The PDK used here is IHP SG13G2 with a modified .lib file: the timing, capacitance and power values were changed, while the .lef, .gds and wire RC files are unchanged. All results below are for the modified .lib, and differ from what the original PDK gives.

<file path="config.mk">
export PLATFORM = ihp-sg13g2
export DESIGN_NAME = wb_arbiter
export DESIGN_NICKNAME = d
export VERILOG_FILES = /design/src/rtl/wb_arbiter.sv
export SDC_FILE = /design/constraint.sdc
export NUM_CORES = 1
export LEC_CHECK = 0
export ABC_AREA = 1
export CORE_MARGIN = 22
export CORE_UTILIZATION = 32
export DETAILED_ROUTE_END_ITERATION = 10
export DONT_BUFFER_PORTS = 1
export GPL_TIMING_DRIVEN = 0
export LIB_FILES = /design/modified/sg13g2_stdcell_typ_1p20V_25C.lib
export SYNTH_ARGS = -nofsm -noshare
export SYNTH_HDL_FRONTEND = slang
export SYNTH_SLANG_ARGS = --single-unit
</file>
<file path="constraint.sdc">
create_clock -name CLOCK -period 1.3 [get_ports CLOCK]
set_clock_uncertainty 0.05 [all_clocks]
set_input_delay 0.13 -clock CLOCK [delete_from_list [all_inputs] [get_ports CLOCK]]
set_output_delay 0.13 -clock CLOCK [all_outputs]
set_load 0.03 [all_outputs]
</file>
<file path="src/rtl/wb_arbiter.sv">
// -----------------------------------------------------------------------------
// wb_arbiter -- writeback stage of the 5-stage MIPS pipeline.
//
// Holds the MEM/WB boundary and drives the register-file write port. There are
// two producers. In-order pipeline results always win. Out-of-order results
// from the mult/div unit wait in a small FIFO and are written on cycles where
// the pipeline does not write. If the FIFO head waits STARVE_LIMIT edges, the
// block raises Stall_OUT for one cycle. During that cycle the pipeline inputs
// are ignored, so the head pops.
//
// Optional feature macro: WB_LOAD_EXTEND_EN
//   When it is defined, load data is byte/halfword extracted (big-endian) by
//   opcode and address. When it is not defined, loads return the raw memory
//   word.
//
// Parameters:
//   DEPTH        mult/div queue entries (power of two, >= 2)
//   STARVE_LIMIT waiting edges allowed before Stall_OUT asserts
//
// Ports:
//   CLOCK, RESET            clock (rising edge), async active-low reset
//   Mem*_IN                 MEM-stage instruction: valid, ALU result/address,
//                           read data, load flag, dest reg, write enable, raw
//                           instruction
//   MulDivValid/Data/Register_IN, MulDivReady_OUT
//                           valid/ready push port into the result queue
//   WriteData/Register/Enable_OUT
//                           registered register-file write port
//   Stall_OUT               registered; upstream holds the MEM stage
//   QueueCount_OUT          current queue occupancy
// -----------------------------------------------------------------------------
module wb_arbiter #(
    parameter int DEPTH        = 2,
    parameter int STARVE_LIMIT = 4
) (
    input  logic                     CLOCK,
    input  logic                     RESET,
    input  logic                     MemValid_IN,
    input  logic [31:0]              MemALUResult_IN,
    input  logic [31:0]              MemReadData_IN,
    input  logic                     MemRead_IN,
    input  logic [4:0]               MemWriteRegister_IN,
    input  logic                     MemWriteEnable_IN,
    input  logic [31:0]              MemInstruction_IN,
    input  logic                     MulDivValid_IN,
    input  logic [31:0]              MulDivData_IN,
    input  logic [4:0]               MulDivRegister_IN,
    output logic                     MulDivReady_OUT,
    output logic [31:0]              WriteData_OUT,
    output logic [4:0]               WriteRegister_OUT,
    output logic                     WriteEnable_OUT,
    output logic                     Stall_OUT,
    output logic [$clog2(DEPTH):0]   QueueCount_OUT
);

    localparam int PW = $clog2(DEPTH);
    localparam int CW = PW + 1;
    localparam int SW = $clog2(STARVE_LIMIT + 1);
    localparam logic [CW-1:0] FULL_COUNT  = CW'(DEPTH);
    localparam logic [SW-1:0] STARVE_STOP = SW'(STARVE_LIMIT);

    typedef struct packed {
        logic [31:0] data;
        logic [4:0]  regIdx;
    } qEntry_t;

    qEntry_t         queueMem [DEPTH];
    logic [PW-1:0]   wrPtr, rdPtr;
    logic [CW-1:0]   count;
    logic [SW-1:0]   starveCnt;
    logic [SW-1:0]   starveInc;

    logic            queueNonEmpty;
    logic            push, pop, pipeReq;
    logic [31:0]     loadData, pipeValue;
    qEntry_t         head;

    // ---------------- load data path ----------------
`ifdef WB_LOAD_EXTEND_EN
    logic [7:0]  loadByte;
    logic [15:0] loadHalf;

    always_comb begin
        // Big-endian: byte lane 0 is the most significant byte.
        loadByte = MemReadData_IN[31:24];
        case (MemALUResult_IN[1:0])
            2'd0:    loadByte = MemReadData_IN[31:24];
            2'd1:    loadByte = MemReadData_IN[23:16];
            2'd2:    loadByte = MemReadData_IN[15:8];
            default: loadByte = MemReadData_IN[7:0];
        endcase
        loadHalf = MemALUResult_IN[1] ? MemReadData_IN[15:0] : MemReadData_IN[31:16];

        loadData = MemReadData_IN;
        case (MemInstruction_IN[31:26])
            6'h20:   loadData = {{24{loadByte[7]}}, loadByte};   // LB
            6'h24:   loadData = {24'h0, loadByte};               // LBU
            6'h21:   loadData = {{16{loadHalf[15]}}, loadHalf};  // LH
            6'h25:   loadData = {16'h0, loadHalf};               // LHU
            default: loadData = MemReadData_IN;
        endcase
    end
`else
    logic unusedInstr;
    assign unusedInstr = ^MemInstruction_IN;
    assign loadData    = MemReadData_IN;
`endif

    assign pipeValue = MemRead_IN ? loadData : MemALUResult_IN;

    // ---------------- arbitration ----------------
    assign queueNonEmpty   = (count != '0);
    assign MulDivReady_OUT = RESET & (count < FULL_COUNT);
    // A register-0 result completes the handshake but is never stored.
    assign push    = MulDivValid_IN & MulDivReady_OUT & (MulDivRegister_IN != 5'd0);
    // Stall_OUT means the pipeline inputs are a repeat that upstream will
    // present again next cycle, so they are ignored for this cycle.
    assign pipeReq = MemValid_IN & MemWriteEnable_IN & (MemWriteRegister_IN != 5'd0) & ~Stall_OUT;
    assign pop     = ~pipeReq & queueNonEmpty;
    assign head    = queueMem[rdPtr];
    assign starveInc      = starveCnt + 1'b1;
    assign QueueCount_OUT = count;

    // Queue storage needs no reset. Occupancy is tracked by count alone.
    always_ff @(posedge CLOCK) begin
        if (push) queueMem[wrPtr] <= '{data: MulDivData_IN, regIdx: MulDivRegister_IN};
    end

    always_ff @(posedge CLOCK or negedge RESET) begin
        if (!RESET) begin
            WriteData_OUT     <= '0;
            WriteRegister_OUT <= '0;
            WriteEnable_OUT   <= 1'b0;
            Stall_OUT         <= 1'b0;
            count             <= '0;
            wrPtr             <= '0;
            rdPtr             <= '0;
            starveCnt         <= '0;
        end else begin
            if (pipeReq) begin
                WriteData_OUT     <= pipeValue;
                WriteRegister_OUT <= MemWriteRegister_IN;
                WriteEnable_OUT   <= 1'b1;
            end else if (queueNonEmpty) begin
                WriteData_OUT     <= head.data;
                WriteRegister_OUT <= head.regIdx;
                WriteEnable_OUT   <= 1'b1;
            end else begin
                WriteEnable_OUT   <= 1'b0;
            end

            // DEPTH is a power of two, so the pointers wrap naturally.
            if (push) wrPtr <= wrPtr + 1'b1;
            if (pop)  rdPtr <= rdPtr + 1'b1;

            case ({push, pop})
                2'b10:   count <= count + 1'b1;
                2'b01:   count <= count - 1'b1;
                default: count <= count;
            endcase

            // The stall cycle always pops: pipeReq is masked and the queue
            // is non-empty. This keeps starveCnt from running past the limit.
            if (pop || !queueNonEmpty) starveCnt <= '0;
            else                       starveCnt <= starveInc;

            Stall_OUT <= queueNonEmpty & ~pop & (starveInc == STARVE_STOP);
        end
    end

endmodule

</file>
<file path="ihp-sg13g2_excerpts/config.mk">
# Some lines of ihp-sg13g2/config.mk
# The design's config.mk overrides what is set with ?=.
export DONT_USE_CELLS += \
sg13g2_lgcp_1 \
sg13g2_sighold \
sg13g2_slgcp_1 \
sg13g2_dfrbp_2
export IO_PLACER_V ?= Metal2
export IO_PLACER_H ?= Metal3
export CORE_MARGIN ?= 17.5
export PLACE_DENSITY ?= 0.65
export MIN_ROUTING_LAYER    ?= Metal2
export MAX_ROUTING_LAYER    ?= Metal5
</file>
<file path="ihp-sg13g2_excerpts/tech.lef">
# Some lines of ihp-sg13g2/lef/sg13g2_tech.lef
LAYER Metal2
  TYPE ROUTING ;
  DIRECTION VERTICAL ;
  PITCH 0.48 ;
  WIDTH 0.20 ;
END Metal2
LAYER Metal3
  TYPE ROUTING ;
  DIRECTION HORIZONTAL ;
  PITCH 0.42 ;
  WIDTH 0.20 ;
END Metal3
LAYER Metal4
  TYPE ROUTING ;
  DIRECTION VERTICAL ;
  PITCH 0.48 ;
  WIDTH 0.20 ;
END Metal4
LAYER Metal5
  TYPE ROUTING ;
  DIRECTION HORIZONTAL ;
  PITCH 0.42 ;
  WIDTH 0.20 ;
END Metal5
# Some lines of ihp-sg13g2/lef/sg13g2_stdcell.lef
SITE CoreSite
  CLASS CORE ;
  SIZE 0.48 BY 3.78 ;
END CoreSite
</file>
<file path="ihp-sg13g2_excerpts/setRC.tcl">
# Some lines of ihp-sg13g2/setRC.tcl
# kohm/um and pF/um, for estimates until the routed wires are extracted.
set_layer_rc -layer Metal2 -resistance 2.53519E-03 -capacitance 1.69121E-04
set_layer_rc -layer Metal3 -resistance 1.54329E-03 -capacitance 1.82832E-04
set_layer_rc -layer Metal4 -resistance 6.31424E-04 -capacitance 1.66454E-04
set_layer_rc -layer Metal5 -resistance 6.84051E-04 -capacitance 8.57431E-05
set_wire_rc -signal -resistance 2.07259E-03 -capacitance 1.73072E-04
set_wire_rc -clock -resistance 2.48603E-03 -capacitance 1.44812E-04
</file>
<file path="ihp-sg13g2_excerpts/modified/cells.lib">
/* Modified .lib (not the original IHP SG13G2 values) */
/* Excerpt of the modified library that the flow read. It holds, for a selection of cell families,
   the type with the most total area after synthesis (run 1). It also covers part of the worst setup
   path after synthesis (run 1). Some of that path's arcs have their delay table, with only the
   index points near the path's slews and loads. The other tables are samples, cut to their first
   index points. Everything else is left out. */
/* /design/modified/sg13g2_stdcell_typ_1p20V_25C.lib (modified) */
library (sg13g2_stdcell_typ_1p20V_25C) {
  delay_model : table_lookup;
  capacitive_load_unit (1,pf);
  leakage_power_unit : "1pW";
  time_unit : "1ns";
  voltage_unit : "1V";
  nom_voltage : 1.2;
  power_lut_template (POWER_7x7ds1) {
    variable_1 : input_transition_time;
    variable_2 : total_output_net_capacitance;
  }
  lu_table_template (TIMING_DELAY_7x7ds1) {
    variable_1 : input_net_transition;
    variable_2 : total_output_net_capacitance;
  }
  power_lut_template (passive_POWER_7x1ds1) {
    variable_1 : input_transition_time;
  }
  cell (sg13g2_a21oi_1) {
    area : 9.072;
    cell_leakage_power : 130.504;
    pin (Y) {
      direction : "output";
      function : "!((A1*A2)+B1)";
      timing () {
        related_pin : "A1";
        timing_sense : negative_unate;
        timing_type : combinational;
        cell_rise (TIMING_DELAY_7x7ds1) {
          index_1 ("0.0186, 0.0966");
          index_2 ("0.001, 0.0234");
          values ( \
            "0.0478484, 0.182277", \
            "0.0741008, 0.215385" \
          );
        }
      }
    }
    pin (A1) {
      direction : "input";
      capacitance : 0.00262211;
    }
    pin (A2) {
      direction : "input";
      capacitance : 0.00265306;
    }
    pin (B1) {
      direction : "input";
      capacitance : 0.00250411;
    }
  }
  cell (sg13g2_and3_1) {
    area : 12.7008;
    cell_leakage_power : 111.463;
    pin (X) {
      direction : "output";
      function : "(A*B*C)";
      timing () {
        related_pin : "A";
        timing_sense : positive_unate;
        timing_type : combinational;
        cell_rise (TIMING_DELAY_7x7ds1) {
          index_1 ("0.0186, 0.0966");
          index_2 ("0.001, 0.0234, 0.039");
          values ( \
            "0.0997894, 0.183714, 0.232513", \
            "0.135087, 0.219578, 0.268697" \
          );
        }
      }
    }
    pin (A) {
      direction : "input";
      capacitance : 0.00294144;
    }
    pin (B) {
      direction : "input";
      capacitance : 0.00291672;
    }
    pin (C) {
      direction : "input";
      capacitance : 0.00292608;
    }
  }
  cell (sg13g2_buf_16) {
    area : 45.36;
    pin (X) {
      direction : "output";
      function : "A";
      timing () {
        related_pin : "A";
        timing_sense : positive_unate;
        timing_type : combinational;
        cell_fall (TIMING_DELAY_7x7ds1) {
          index_1 ("0.0186, 0.0966");
          index_2 ("0.001, 0.3744, 0.624");
          values ( \
            "0.068804, 0.14122, 0.18019", \
            "0.109171, 0.182998, 0.221872" \
          );
        }
      }
    }
    pin (A) {
      direction : "input";
      capacitance : 0.0226764;
    }
  }
  cell (sg13g2_buf_8) {
    area : 23.5872;
    cell_leakage_power : 651.129;
    pin (X) {
      direction : "output";
      function : "A";
      timing () {
        related_pin : "A";
        timing_sense : positive_unate;
        timing_type : combinational;
        cell_fall (TIMING_DELAY_7x7ds1) {
          index_1 ("0.0186, 0.0966");
          index_2 ("0.001, 0.1872");
          values ( \
            "0.0687145, 0.140157", \
            "0.109216, 0.181977" \
          );
        }
      }
    }
    pin (A) {
      direction : "input";
      capacitance : 0.0113925;
    }
  }
  cell (sg13g2_dfrbpq_1) {
    area : 48.9888;
    cell_leakage_power : 377.782;
    pin (Q) {
      direction : "output";
      function : "IQ";
      timing () {
        related_pin : "CLK";
        timing_sense : non_unate;
        timing_type : rising_edge;
        cell_fall (TIMING_DELAY_7x7ds1) {
          index_1 ("0.0186, 0.0966");
          index_2 ("0.0234, 0.039, 0.0648, 0.108");
          values ( \
            "0.273945, 0.319288, 0.394125, 0.519353", \
            "0.323377, 0.3689, 0.443698, 0.568729" \
          );
        }
      }
    }
    pin (CLK) {
      direction : "input";
      capacitance : 0.00288047;
      internal_power () {
        rise_power (passive_POWER_7x1ds1) {
          index_1 ("0.0186, 0.0966, 0.174");
          values ( \
            "0.0108259, 0.0104473, 0.0104732" \
          );
        }
      }
    }
    pin (D) {
      direction : "input";
      capacitance : 0.0014764;
    }
    pin (RESET_B) {
      direction : "input";
      capacitance : 0.00529013;
    }
    ff (IQ,IQN) {
      clear : "RESET_B'";
      clocked_on : "CLK";
      next_state : "D";
    }
  }
  cell (sg13g2_inv_1) {
    area : 5.4432;
    cell_leakage_power : 43.4722;
    pin (Y) {
      direction : "output";
      function : "!(A)";
    }
    pin (A) {
      direction : "input";
      capacitance : 0.00326889;
    }
  }
  cell (sg13g2_inv_2) {
    area : 7.2576;
    pin (Y) {
      direction : "output";
      function : "!(A)";
      timing () {
        related_pin : "A";
        timing_sense : negative_unate;
        timing_type : combinational;
        cell_rise (TIMING_DELAY_7x7ds1) {
          index_1 ("0.0186, 0.0966");
          index_2 ("0.001, 0.0468");
          values ( \
            "0.015736, 0.0741858", \
            "0.0296239, 0.11151" \
          );
        }
      }
    }
    pin (A) {
      direction : "input";
      capacitance : 0.00646936;
    }
  }
  cell (sg13g2_mux2_1) {
    area : 18.144;
    cell_leakage_power : 219.242;
    pin (X) {
      direction : "output";
      function : "(!S*A0)+(S*A1)";
      timing () {
        related_pin : "A0";
        timing_sense : positive_unate;
        timing_type : combinational;
        cell_rise (TIMING_DELAY_7x7ds1) {
          index_1 ("0.0186, 0.0966");
          index_2 ("0.001, 0.0234, 0.039");
          values ( \
            "0.0583219, 0.110455, 0.143224", \
            "0.0845385, 0.136917, 0.169757" \
          );
        }
      }
      internal_power () {
        related_pin : "S";
        rise_power (POWER_7x7ds1) {
          index_1 ("0.0186, 0.0966");
          index_2 ("0.001, 0.0234, 0.039");
          values ( \
            "0.00580913, 0.00605272, 0.00607032", \
            "0.00575068, 0.00598191, 0.00601928" \
          );
        }
      }
    }
    pin (A0) {
      direction : "input";
      capacitance : 0.00364252;
    }
    pin (A1) {
      direction : "input";
      capacitance : 0.00377884;
    }
    pin (S) {
      direction : "input";
      capacitance : 0.00661591;
    }
  }
  cell (sg13g2_nand2_1) {
    area : 7.2576;
    cell_leakage_power : 56.8719;
    pin (Y) {
      direction : "output";
      function : "!(A*B)";
      internal_power () {
        related_pin : "B";
        rise_power (POWER_7x7ds1) {
          index_1 ("0.0186, 0.0966");
          index_2 ("0.001, 0.0234, 0.039");
          values ( \
            "0.00224424, 0.00241398, 0.00238558", \
            "0.00206872, 0.00225736, 0.00226334" \
          );
        }
      }
    }
    pin (A) {
      direction : "input";
      capacitance : 0.00323224;
    }
    pin (B) {
      direction : "input";
      capacitance : 0.00333549;
    }
  }
  cell (sg13g2_nand2_2) {
    area : 10.8864;
    pin (Y) {
      direction : "output";
      function : "!(A*B)";
      timing () {
        related_pin : "B";
        timing_sense : negative_unate;
        timing_type : combinational;
        cell_fall (TIMING_DELAY_7x7ds1) {
          index_1 ("0.0186, 0.0966");
          index_2 ("0.001, 0.0468");
          values ( \
            "0.031192, 0.123862", \
            "0.0533406, 0.158242" \
          );
        }
      }
    }
    pin (A) {
      direction : "input";
      capacitance : 0.00626261;
    }
    pin (B) {
      direction : "input";
      capacitance : 0.00639871;
    }
  }
  cell (sg13g2_nor2_1) {
    area : 7.2576;
    cell_leakage_power : 71.3142;
    pin (Y) {
      direction : "output";
      function : "!(A+B)";
      timing () {
        related_pin : "A";
        timing_sense : negative_unate;
        timing_type : combinational;
        cell_rise (TIMING_DELAY_7x7ds1) {
          index_1 ("0.0186, 0.0966");
          index_2 ("0.001, 0.0234");
          values ( \
            "0.0532738, 0.219605", \
            "0.0833255, 0.259131" \
          );
        }
      }
    }
    pin (A) {
      direction : "input";
      capacitance : 0.00279743;
    }
    pin (B) {
      direction : "input";
      capacitance : 0.00268554;
    }
  }
  cell (sg13g2_o21ai_1) {
    area : 9.072;
    cell_leakage_power : 113.976;
    pin (Y) {
      direction : "output";
      function : "!((A1+A2)*B1)";
      timing () {
        related_pin : "A2";
        timing_sense : negative_unate;
        timing_type : combinational;
        cell_rise (TIMING_DELAY_7x7ds1) {
          index_1 ("0.0186, 0.0966, 0.174");
          index_2 ("0.001, 0.0234");
          values ( \
            "0.0625777, 0.231509", \
            "0.0940502, 0.269631", \
            "0.11614, 0.306871" \
          );
        }
      }
    }
    pin (A1) {
      direction : "input";
      capacitance : 0.00364127;
    }
    pin (A2) {
      direction : "input";
      capacitance : 0.00360785;
    }
    pin (B1) {
      direction : "input";
      capacitance : 0.0034664;
    }
  }
  cell (sg13g2_tiehi) {
    area : 7.2576;
    cell_leakage_power : 49.3562;
    pin (L_HI) {
      direction : "output";
      function : "1";
    }
  }
  cell (sg13g2_xnor2_1) {
    area : 14.5152;
    cell_leakage_power : 183.081;
    pin (Y) {
      direction : "output";
      function : "!(A^B)";
      timing () {
        related_pin : "A";
        timing_sense : non_unate;
        timing_type : combinational;
        cell_rise (TIMING_DELAY_7x7ds1) {
          index_1 ("0.0186, 0.0966, 0.174");
          index_2 ("0.001, 0.0234, 0.039");
          values ( \
            "0.0592917, 0.203192, 0.301218", \
            "0.0893122, 0.238255, 0.336678", \
            "0.107961, 0.26854, 0.367813" \
          );
        }
      }
    }
    pin (A) {
      direction : "input";
      capacitance : 0.0062964;
    }
    pin (B) {
      direction : "input";
      capacitance : 0.00569891;
    }
  }
}
</file>
(results with the modified .lib)
======== Word-level counts from Yosys, hierarchy flattened ========
Memories as Yosys holds them, arrays and structs flattened.
Index checks and enable logic that the tools add are counted.
word-level totals
  bits in writable memories ............... 74
  memory bits (read-only) ................. 0
  word-level logic and storage cells ...... 48
  output and inout bits ................... 42
  latch bits .............................. 0
  bits in registers ....................... 46
  input port bits ......................... 144
  memories kept ........................... 1
operators by class
  bitwise operators ....................... 12
  magnitude comparators ................... 1
  reduce and logical (&&, ||, !) cells .... 7
  muxes and demuxes ....................... 11
  $add $sub $neg .......................... 5
  divide/modulo/power cells ............... 0
  equal/unequal tests ..................... 3
  multipliers ............................. 0
  shift operators ......................... 0
memory list
  memory    words  width  read ports  clocked after memory_dff  wr ports  line  RTL
  queueMem  2      37     1           0                         1         67    qEntry_t queueMem [DEPTH];
operators with widths
  kind                                               number
  2-to-1 mux 32 bit                                  3
  2-to-1 mux 5 bit                                   2
  nonzero test 5 bit                                 2
  AND 1 bit                                          9
  nonzero test 2 bit                                 3
  2-to-1 mux 1 bit                                   4
  case mux 2 bit (2 select lines)                    1
  adder 3 x 1 -> 3 bit (second input constant)       1
  == test 3 bit (second input constant)              1
  2-to-1 mux 3 bit                                   1
  inverter 1 bit                                     3
  adder 1 bit (second input constant)                2
  adder 2 x 1 -> 2 bit (second input constant)       1
  == test 2 x 1 -> 1 bit (second input constant)     1
  == test 2 bit (second input constant)              1
  < comparator 2 bit (second input constant)         1
  subtractor 2 x 1 -> 2 bit (second input constant)  1
  zero test 1 bit                                    1
  logical OR 1 bit                                   1

======== Depth between registers and ports, before layout ========
Gate-level depths: netlist (run 1).
  word-level depth ........................ 8
  gate-level depth with buffers ........... 10
  mapped depth without buffers ............ 8

======== Worst setup path after synthesis (run 1) ========
Ideal clock, no wire load.
  path type ............................... register to register
  from .................................... register count[1], in the netlist QueueCount_OUT[1]
  to ...................................... memory queueMem[0][10] in the netlist's numbering
  stages on the path, launching flop included .. 10
  period minus slack after synthesis ...... 1.225 ns
  path buffers ............................ 3
  arrival ................................. 1.008 ns
  path slack .............................. 0.075 ns
  required time ........................... 1.082 ns
  setup time .............................. 0.168 ns
  cells stage by stage .................... dfrbpq_1 nand3b_1 inv_1 nand2_2 inv_2 nand2b_2 buf_8 buf_16 buf_8 o21ai_1
on the way
  longest elaborated chain between the ends .. 6
RTL lines
  item                                    line  RTL
  from (decl)                             69    logic [CW-1:0] count;
  from (signal assigned)                  157   2'b10: count <= count + 1'b1;
  from (signal assigned)                  158   2'b01: count <= count - 1'b1;
  from (signal assigned)                  159   default: count <= count;
  < comparator 2 bit                      113   assign MulDivReady_OUT = RESET & (count < FULL_COUNT);
  AND 1 bit                               113
  AND 1 bit (2 in series)                 115   assign push = MulDivValid_IN & MulDivReady_OUT & (MulDivRegister_IN != 5'd0);
  2-to-1 mux 1 bit                        126   if (push) queueMem[wrPtr] <= '{data: MulDivData_IN, regIdx: MulDivRegister_IN};
  2-to-1 mux 1 bit (not written as such)  126
  to (decl)                               67
Every way passes these cells.

======== Final worst setup path (run 1) ========
  from .................................... register count[1], in the netlist QueueCount_OUT[1]
  to ...................................... memory queueMem[1][14] in the netlist's numbering
The elaborated chain is that of the path after synthesis.

======== The excerpt's cells in the synthesized netlist (run 1) ========
instances and area
  cell              number  area of all instances (um2)
  dfrbpq_1          120     5878.7
  nand2_1           177     1284.6
  mux2_1            67      1215.6
  o21ai_1           76      689.5
  nand2_2           25      272.2
  inv_1             48      261.3
  buf_8             10      235.9
  buf_16            4       181.4
  nor2_1            5       36.3
  a21oi_1           3       27.2
  xnor2_1           1       14.5
  and3_1            1       12.7
  inv_2             1       7.3
  tiehi             1       7.3
  other types (13)  80      791.1
  total             619     10915.4

======== Worst setup path after synthesis (run 1), arc by arc ========
Ideal clock, no wire load.
start of the path
  path type ............................... register to register
  launch clock arrival .................... 0.0000 ns
arcs
  cell      pins      edges         input transition (ns)  load capacitance (pF)  cell delay (ns)
  dfrbpq_1  CLK -> Q  rise -> fall  0.0000                 0.0443                 0.3228
  nand3b_1  A_N -> Y  fall -> fall  0.1845                 0.0032                 0.1326
  inv_1     A -> Y    fall -> rise  0.0534                 0.0067                 0.0423
  nand2_2   B -> Y    rise -> fall  0.0366                 0.0160                 0.0675
  inv_2     A -> Y    fall -> rise  0.0582                 0.0162                 0.0462
  nand2b_2  B -> Y    rise -> fall  0.0410                 0.0112                 0.0535
  buf_8     A -> X    fall -> fall  0.0461                 0.0304                 0.0943
  buf_16    A -> X    fall -> fall  0.0303                 0.0719                 0.0887
  buf_8     A -> X    fall -> fall  0.0323                 0.0341                 0.0886
  o21ai_1   A2 -> Y   fall -> rise  0.0313                 0.0015                 0.0712
at the end point
  arrival ................................. 1.0077 ns
  required time ........................... 1.0825 ns
  path slack .............................. 0.0748 ns

(results with the modified .lib)
==> results.cfg, run 1 <==
[timing]
fin_setup_tns_ps = -3600
slew_violations = 0
worst_slew_pin_slew_ps = 368
finalWorstSetupSlack_ps = -84.3
max_freq_mhz = 722
drv_fanout = 2
period_needed_ps = 1380
hold_slack_ps = 27.4
finalSetupViolCount = 88
hold_viol_final = 0
fin_crit_sh_pct = 106
relSlewSlack_pct = 85.3
rsz0062_at_grt = true

[cts]
clock-root-buffer = buf_8
cts_buffers = 49
clkTransAtPathRegs_ps = 30
cts_tree = built
clk_path_buf_depth = 3
clk_latency_ps = 460
h-tree-depth = 5
cts.sinks = 120

[drt]
drc = 0
dr.pass1.iters = 4
drt.antenna.violating_nets = 0
routedWlPerCell_um = 30.3
vias = 4949
vias_per_cell = 5.29
drt_wl_total_mm = 28.4
drt-initial-drc-count = 221

[worst_setup_path]
cp_cell_sequence = nand3b_1 > inv_1 > nand2_2 > inv_4 > nand2_2 > buf_8 > buf_16 > buf_16 > buf_16 > o21ai_1
r2r-start = QueueCount_OUT[1]$_DFFE_PN0P_
crit_slowest_cell = dfrbpq_2
path_buf_inv = 6
crit_top_cell = buf_16
r2r_slack_ps = -80
max_stage_delay_ps = 330
critPathMaxFanout = 8
end_kind = flop
ff2ff_path_depth = 10
crit_family = buffers and inverters
cp-start-kind = flop
reg2reg_to = queueMem[1][14]$_DFFE_PP_
worst-setup-path-type = flop to flop
cp.required_ps = 1530
cp.arrival_ps = 1610

[finish]
final_nets = 1074
fin_area_um2 = 17400
diodes = 0
final_cells = 936
fill_cells = 1784
synthToLayoutAreaGrowth_pct = 59.1
drive_gt1_share_pct = 23.8

[worst_hold_path]
min-delay-start = MemWriteRegister_IN[4]
hp-class = input pin to flop
hold_end = QueueCount_OUT[1]$_DFFE_PN0P_
hold_path_depth = 6

[logic_synthesis]
synth_common_cells = nand2_1 (177), dfrbpq_1 (120), o21ai_1 (76)
synth-simple-area-share_pct = 19.3
synth_cell_types = 27
synth.area.mux_share_pct = 11.1
ys_ff_latch = 120
yosys_warnings = 1
synth_comb_area_leader = simple AND/OR/NAND/NOR gates
synth_compound_area_share_pct = 6.57
synth.largest_area_cell = dfrbpq_1
synth.most_common_cell = nand2_1
synth_xor_area_share_pct = 0.266
synth_cells = 619
yosys-top-cells-area = dfrbpq_1 (54%), nand2_1 (12%), mux2_1 (11%)
synth-main-ff-cell = dfrbpq_1
avgSynthCellArea_um2 = 17.6
syn_area_um2 = 10900
synth_top_area_share_pct = 53.9
seq_area_frac_synth_pct = 53.9

[run_status]
violations = fanout limit, setup timing
outcome = complete, but fails checks

[placed_design]
place_inst = 725
io_buffers = 0
gp_congestion = 0.550
placed_area_um2 = 11700
hpwl_mm = 19.8

[pwr]
vdd_ir_drop_max_uv = 19400
p_per_area_nw_per_um2 = 989
finalPower_mw = 17.2
p_leak_nw = 1020

[run]
timing.max_cap.violations = 0

[floorplan]
tap_cells = 0
coreArea_um2 = 33400
pin_count = 186
die-area_um2 = 52300
start_util_pct = 32.6
rows = 48
die_w_um = 229
die_h_um = 229

[global_route]
grt_usage_pct = 7.19
grt_max_degree = 49
grt-ovfl-total = 0
antenna_found_initial = 1
grt_pass1_wl_mm = 41.0
grt_pass1_vias = 5369
-- through the flow --
stage | util (%) | worst slack, ps
floorplan | - | 74.8
global placement | 34.2 | -142
detailed placement | 34.9 | -821
CTS | 48.7 | -120
global route | 51.9 | -191
finish | 51.9 | -84.3
-- layout make-up --
class / count / area (um^2) / area share, %
inverter: 52 / 314 / 1.81
clock buffer: 57 / 1560 / 9.00
tie: 74 / 537 / 3.09
buffer: 34 / 1080 / 6.22
timing repair buffer: 189 / 3730 / 21.5
multi-input combinational: 410 / 4260 / 24.6
sequential: 120 / 5880 / 33.9
-- tightest hold or removal path, stage by stage --
cell and delay, ps:
nor2_1 30, nand3_1 60, nand4_1 90, nand2_1 50
nand2_1 50, nand2_1 30
-- power by group --
group	internal, mW	switching (mW)
clock network	2.43	1.67
logic	2.38	2.25
registers	7.16	1.28
total	12.0	5.20
-- cell families after synthesis --
family | Yosys count
AOI/OAI and AO/OA | 79
muxes | 67
xor gates and xnor gates | 2
and+or+nand+nor | 262
DFF | 120
other | 1
buffers and inverters | 88
-- routing by layer --
metal / GRT usage, % / wire (um) / up-vias
Metal3: 11.7 / 12400 / 52
Metal5: 0 / 14 / -
Metal4: 0 / 301 / 2
Metal1: - / - / 2668
Metal2: 17.8 / 15600 / 2227
-- worst max path at each step --
stage / depth (start not counted) / from / end / slack [ps]
4_1_cts: 10 / QueueCount_OUT[1]$_DFFE_PN0P_ / queueMem[1][10]$_DFFE_PP_ / -120
3_5_place_dp: 12 / QueueCount_OUT[1]$_DFFE_PN0P_ / queueMem[0][33]$_DFFE_PP_ / -820
2_1_floorplan: 9 / QueueCount_OUT[1]$_DFFE_PN0P_ / queueMem[0][10]$_DFFE_PP_ / 70
3_3_place_gp: 7 / QueueCount_OUT[1]$_DFFE_PN0P_ / WriteData_OUT[0]$_DFFE_PN0P_ / -140
5_1_grt: 10 / QueueCount_OUT[1]$_DFFE_PN0P_ / queueMem[1][22]$_DFFE_PP_ / -190
6_report: 10 / QueueCount_OUT[1]$_DFFE_PN0P_ / queueMem[1][14]$_DFFE_PP_ / -80
-- flip-flops by register name (all words and copies together), names as in the netlist --
| name | flops |
|---|---|
| starveCnt | 3 |
| QueueCount_OUT | 2 |
| WriteRegister_OUT | 5 |
| WriteEnable_OUT | 1 |
| WriteData_OUT | 32 |
| rdPtr | 1 |
| queueMem | 74 |
| wrPtr | 1 |
| Stall_OUT | 1 |
-- what timing repair did --
item	4_1_cts	5_1_grt
hold buffers	107	3
setup buffers	40	16
hold endpoints to repair	158	48
setup endpoints to repair	113	111
pin swaps	18	23
gates resized for setup	135	103
-- cell usage in the layout (no fill, tap or decap) --
cell and n:
nand2_1 126, dfrbpq_1 117, dlygate4sd3_1 109, nand2_2 76, o21ai_1 76, tiehi 74
mux2_1 67, buf_16 61, buf_8 59, inv_1 47, nand3_1 41, buf_1 36
buf_2 9, nand2b_1 7, buf_4 6, nor2_1 4, dfrbpq_2 3, inv_4 3
nor2_2 2, a21oi_1 2, nor2b_1 1, inv_8 1, inv_2 1, xor2_1 1
and3_1 1, nand3b_1 1, nand2b_2 1, a21oi_2 1, xnor2_1 1, and2_1 1
nand4_1 1
No activity file was read; power rests on OpenSTA's default activity.
==> run 2: changes to the inputs <==
--- a/config.mk
+++ b/config.mk
@@ -8,6 +8,7 @@
 export ABC_AREA = 1
 export CORE_MARGIN = 22
 export CORE_UTILIZATION = 32
+export CTS_BUF_LIST = sg13g2_buf_8 sg13g2_buf_16
 export DETAILED_ROUTE_END_ITERATION = 10
 export DONT_BUFFER_PORTS = 1
 export GPL_TIMING_DRIVEN = 0
==> constraint.sdc (replaced) <==
create_clock -name CLOCK -period 1.3 [get_ports CLOCK]
set_clock_uncertainty 0.05 [all_clocks]
set_input_delay 0.13 -clock CLOCK [delete_from_list [all_inputs] [get_ports CLOCK]]
set_output_delay 0.13 -clock CLOCK [all_outputs]
set_load 0.02 [all_outputs]
(results with the modified .lib)
==> results.cfg, run 2 (synthesis gave the netlist of run 1 again) <==
[run_status]
outcome = complete, but fails checks
violations = fanout limit, setup timing

[drt]
wl_metal3_mm = 12.5
dr.pass1.iters = 4
wl_metal4_um = 357
drt.antenna.violating_nets = 0
metal2Wirelength_mm = 15.6
routedWlPerCell_um = 30.5
drt-initial-drc-count = 194
vias_per_cell = 5.31
vias = 4948
drt_wl_total_mm = 28.5
drc = 0

[floorplan]
tap_cells = 0
die_h_um = 229
die_w_um = 229
coreArea_um2 = 33400
rows = 48
pin_count = 186
start_util_pct = 32.6
die-area_um2 = 52300

[finish]
largest_reg_flops = 74
final_nets = 1070
fill_cells = 1827
multi_input_area_um2 = 4210
drive_gt1_share_pct = 22.0
largest_register = queueMem
layout_common_cells = nand2_1 (140), dfrbpq_1 (116), dlygate4sd3_1 (109)
final_common_cell = nand2_1
synthToLayoutAreaGrowth_pct = 56.1
diodes = 0
reg.largest.list = queueMem (74), WriteData_OUT (32), WriteRegister_OUT (5)
final_cells = 932
regArea_um2 = 5890

[cts]
clock-root-buffer = buf_8
clk_path_buf_depth = 3
cts.sinks = 120
cts_tree = built
clk_latency_ps = 470
cts_buffers = 49
clkTransAtPathRegs_ps = 30
h-tree-depth = 5

[worst_setup_path]
cp_cell_sequence = nand3b_1 > inv_1 > nand2_2 > inv_4 > nand2_2 > buf_8 > buf_16 > buf_16 > buf_16 > o21ai_1
worst-setup-path-type = flop to flop
cp-start-kind = flop
crit_top_cell = buf_16
cp.arrival_ps = 1600
crit_slowest_cell = dfrbpq_2
cp.required_ps = 1530
max_stage_delay_ps = 320
critPathMaxFanout = 8
end_kind = flop

[pwr]
switching_power_mw = 4.88
switching_share_pct = 29.4
cellInternalPower_mw = 11.7
comb_power_share_pct = 25.9
vdd_ir_drop_max_uv = 22200
p_leak_nw = 1030
power.share.clock_pct = 24.5
seqPwrFrac_pct = 49.6
p_per_area_nw_per_um2 = 976

[placed_design]
io_buffers = 0
place_ws_ps = -777
gp_congestion = 0.550
place_inst = 725
hpwl_mm = 19.8

[timing]
fin_crit_sh_pct = 105
hold_viol_final = 0
worst_slew_pin_slew_ps = 367
finalWorstSetupSlack_ps = -70.5
fin_setup_tns_ps = -1960
period_needed_ps = 1370
drv_fanout = 2
slew_violations = 0
finalSetupViolCount = 65
max_freq_mhz = 730
rsz0062_at_grt = true
relSlewSlack_pct = 85.4

[global_route]
grt-ovfl-total = 0
grt_usage_pct = 7.22
grt_max_degree = 49
antenna_found_initial = 1
grt_pass1_vias = 5377
grt_pass1_wl_mm = 41.1

[run]
timing.max_cap.violations = 0

[worst_hold_path]
hp-class = input pin to flop
-- run 2: cell types whose count changed in the layout (fill, tap and decap cells not counted), moves of 2 or more --
cell | before | now
buf_1 | 36 | 28
buf_8 | 59 | 53
nand2_2 | 76 | 62
buf_2 | 9 | 13
inv_1 | 47 | 56
nand2_1 | 126 | 140
buf_4 | 6 | 8
buf_16 | 61 | 57
-- run 2: per-layer routing --
metal / track usage [%] / share of wire, %
Metal5: 0 / 0.098
Metal3: 11.7 / 44
Metal4: 0 / 1.3
Metal2: 17.8 / 55
-- run 2: worst max-delay path: cells and delay by family, from the launching register on --
| kind | cells | cell delay (ps) |
|---|---|---|
| flip-flops | 1 | 320 |
| buffers and inverters | 6 | 460 |
| AO/OA/AOI/OAI | 1 | 90 |
| AND/OR/NAND/NOR | 3 | 250 |
-- run 2: final timing paths --
kind	from	end	slack, ps	cells past startpoint
setup / recovery	QueueCount_OUT[1]$_DFFE_PN0P_	queueMem[1][10]$_DFFE_PP_	-70	10
hold / removal	MemWriteRegister_IN[4]	QueueCount_OUT[1]$_DFFE_PN0P_	20	6
setup reg to reg	QueueCount_OUT[1]$_DFFE_PN0P_	queueMem[1][10]$_DFFE_PP_	-70	10
hold reg to reg	queueMem[0][26]$_DFFE_PP_	queueMem[0][26]$_DFFE_PP_	310	2
max in group asynchronous	RESET	WriteData_OUT[27]$_DFFE_PN0P_	710	2
min in group asynchronous	RESET	WriteData_OUT[12]$_DFFE_PN0P_	440	2
-- run 2: through the flow --
| step | utilization, % | total power, mW | hold slack (ps) | area (um^2) |
|---|---|---|---|---|
| detailed placement | 34.9 | 11.4 | 227 | 11700 |
| global route | 50.9 | 17.5 | 35.1 | 17000 |
| CTS | 48.4 | 16.2 | -274 | 16200 |
| finish | 50.9 | 16.6 | 18.8 | 17000 |
| global placement | 34.2 | 11.2 | 222 | 11400 |
| floorplan | - | 10.4 | 207 | 11400 |
-- run 2: final cells by class --
type | count | share of cell area [%]
sequential | 120 | 34.5
multi-input combinational | 410 | 24.7
timing repair buffer | 187 | 20.7
clock buffer | 49 | 8.83
buffer | 32 | 6.02
tie | 74 | 3.15
inverter | 52 | 1.79
clock inverter | 8 | 0.256
-- run 2: power groups by stage --
stage	Sequential (mW)	Clock, mW	Combinational, mW
finish	8.25	4.07	4.30
global route	8.40	4.35	4.75
CTS	8.24	4.13	3.85
detailed placement	8.25	0	3.16
global placement	8.22	0	2.99
floorplan	7.97	0	2.40
-- run 2: repair_timing --
| item | CTS | global route |
|---|---|---|
| pin swaps | 15 | 21 |
| setup buffers | 38 | 15 |
| hold endpoints to repair | 158 | 48 |
| hold buffers | 107 | 3 |
| gates cloned | 0 | 0 |
| endpoints found under the setup margin | 112 | 109 |
| resized for setup | 123 | 90 |
==> run 3: changes to the inputs <==
--- a/config.mk
+++ b/config.mk
@@ -13,6 +13,8 @@
 export DONT_BUFFER_PORTS = 1
 export GPL_TIMING_DRIVEN = 0
 export LIB_FILES = /design/modified/sg13g2_stdcell_typ_1p20V_25C.lib
+export SLEW_MARGIN = 5
 export SYNTH_ARGS = -nofsm -noshare
 export SYNTH_HDL_FRONTEND = slang
 export SYNTH_SLANG_ARGS = --single-unit
+export TNS_END_PERCENT = 1
==> constraint.sdc (replaced) <==
create_clock -name CLOCK -period 1.2 [get_ports CLOCK]
set_clock_uncertainty 0.05 [all_clocks]
set_input_delay 0.12 -clock CLOCK [delete_from_list [all_inputs] [get_ports CLOCK]]
set_output_delay 0.12 -clock CLOCK [all_outputs]
set_load 0.02 [all_outputs]
(results with the modified .lib)
==> results.cfg, run 3 (synthesis gave the netlist of run 1 again) <==
[run_status]
outcome = complete, but fails checks
violations = fanout limit, setup timing

[timing]
relSlewSlack_pct = 86.1
hold_slack_ps = 27.7
fin_setup_tns_ps = -13490
hold_viol_final = 0
rsz0062_at_grt = true
max_freq_mhz = 718
finalWorstSetupSlack_ps = -193
drv_fanout = 2
fin_crit_sh_pct = 116
period_needed_ps = 1390
finalSetupViolCount = 102
slew_violations = 0
worst_slew_pin_slew_ps = 347

[floorplan]
die_h_um = 229
rows = 48
die-area_um2 = 52300
coreArea_um2 = 33400
start_util_pct = 32.6
pin_count = 186
die_w_um = 229
tap_cells = 0

[worst_setup_path]
max_stage_delay_ps = 320
path_buf_inv = 6
critPathMaxFanout = 8
worst-setup-path-type = flop to flop
cp.required_ps = 1440
cp_cell_sequence = nand3b_1 > inv_1 > nand2_2 > inv_4 > nand2b_2 > buf_16 > buf_16 > buf_8 > buf_8 > o21ai_1
end_kind = flop
crit_slowest_cell = dfrbpq_2
cp.arrival_ps = 1630
ff2ff_path_depth = 10
reg2reg_to = queueMem[0][21]$_DFFE_PP_
crit_family = buffers and inverters
cp-start-kind = flop
r2r_slack_ps = -190
r2r-start = QueueCount_OUT[1]$_DFFE_PN0P_

[finish]
final_common_cell = nand2_1
drive_gt1_share_pct = 18.7
reg.largest.list = queueMem (74), WriteData_OUT (32), WriteRegister_OUT (5)
post-route-util_pct = 47.7
synthToLayoutAreaGrowth_pct = 46.2
fin_area_um2 = 16000
largest_register = queueMem
final_nets = 1045
largest_reg_flops = 74
layout_common_cells = nand2_1 (159), dfrbpq_1 (117), dlygate4sd3_1 (109)

[placed_design]
placed_area_um2 = 11700
gp_congestion = 0.550
hpwl_mm = 19.8
place_ws_ps = -877
io_buffers = 0

[run]
timing.max_cap.violations = 0

[pwr]
vdd_ir_drop_max_uv = 33900
p_per_area_nw_per_um2 = 1100
p_leak_nw = 1060

[global_route]
grt_pass1_wl_mm = 40.8
grt_usage_pct = 7.20
grt_max_degree = 49
grt_pass1_vias = 5305
antenna_found_initial = 1
grt-ovfl-total = 0

[worst_hold_path]
min-delay-start = MulDivValid_IN
hold_path_depth = 7
hold_end = queueMem[1][0]$_DFFE_PP_
hp-class = input pin to flop

[drt]
drt_wl_total_mm = 27.9
vias_per_cell = 5.31
routedWlPerCell_um = 30.6
wl_metal3_mm = 12.4
drc = 0
drt-initial-drc-count = 191
wl_metal4_um = 380
vias = 4841
metal2Wirelength_mm = 15.2
top_layer = Metal4
drt.antenna.violating_nets = 0
dr.pass1.iters = 4

[cts]
cts.sinks = 120
cts_tree = built
clock-root-buffer = buf_8
h-tree-depth = 5
clk_path_buf_depth = 3
clk_latency_ps = 460
clkTransAtPathRegs_ps = 30
cts_buffers = 49
[run 3: cell count changes in the layout (fill, tap and decap cells not counted), moves of 5 or more]
cell,before,now
buf_16,57,30
nand2_1,140,159
nand2_2,62,43
buf_1,28,18
buf_8,53,62
antennanp,0,5
[run 3: metrics by stage]
stage | std cells | power, mW
after floorplan | 692 | 11.2
after global placement | 692 | 12.1
after detailed placement | 725 | 12.4
after CTS | 902 | 17.6
after global routing | 912 | 18.4
final | 912 | 17.5
[run 3: worst max-delay path by stage]
stage                                        from                         to  slack [ps]  depth (start not counted)
global placement    QueueCount_OUT[1]$_DFFE_PN0P_   queueMem[0][7]$_DFFE_PP_        -190                          9
finish              QueueCount_OUT[1]$_DFFE_PN0P_  queueMem[0][21]$_DFFE_PP_        -190                         10
detailed placement  QueueCount_OUT[1]$_DFFE_PN0P_  queueMem[0][33]$_DFFE_PP_        -880                         12
floorplan           QueueCount_OUT[1]$_DFFE_PN0P_  queueMem[0][10]$_DFFE_PP_          10                          9
global route        QueueCount_OUT[1]$_DFFE_PN0P_  queueMem[0][25]$_DFFE_PP_        -320                         10
CTS                 QueueCount_OUT[1]$_DFFE_PN0P_  queueMem[0][11]$_DFFE_PP_        -220                         10
[run 3: tightest hold or removal path, cell delays in order]
cell	delay, ps
nand3b_1	30
inv_1	30
nand2_2	50
inv_4	30
nand2_2	40
buf_2	110
o21ai_1	70
[run 3: cell type report]
type	instances	area [um^2]
Inverter	52	305
Fill cell	1895	17500
Clock inverter	8	43.5
Timing Repair Buffer	159	2800
Buffer	35	709
Clock buffer	49	1500
Antenna cell	5	27.2
Tie cell	74	537
Multi-Input combinational cell	410	4140
Sequential cell	120	5880
[run 3: what timing repair did]
action | CTS | global route
pin swaps | 14 | 3
hold buffers | 107 | 3
setup endpoints to repair | 119 | 112
gates resized for setup | 126 | 2
hold endpoints to repair | 159 | 48
setup buffers | 16 | 2
gates cloned | 0 | 0
[run 3: power by group]
part           switching [mW]  internal [mW]  total [mW]
logic                    2.16           2.02        4.18
registers                1.14           7.76        8.90
clock network            1.81           2.60        4.41
[run 3: metal layers]
layer   GRT usage (%)  vias to the layer above
Metal1              -                     2608
Metal2           17.9                     2181
Metal3           11.6                       52
Metal4              0                        0
Metal5              0                        -
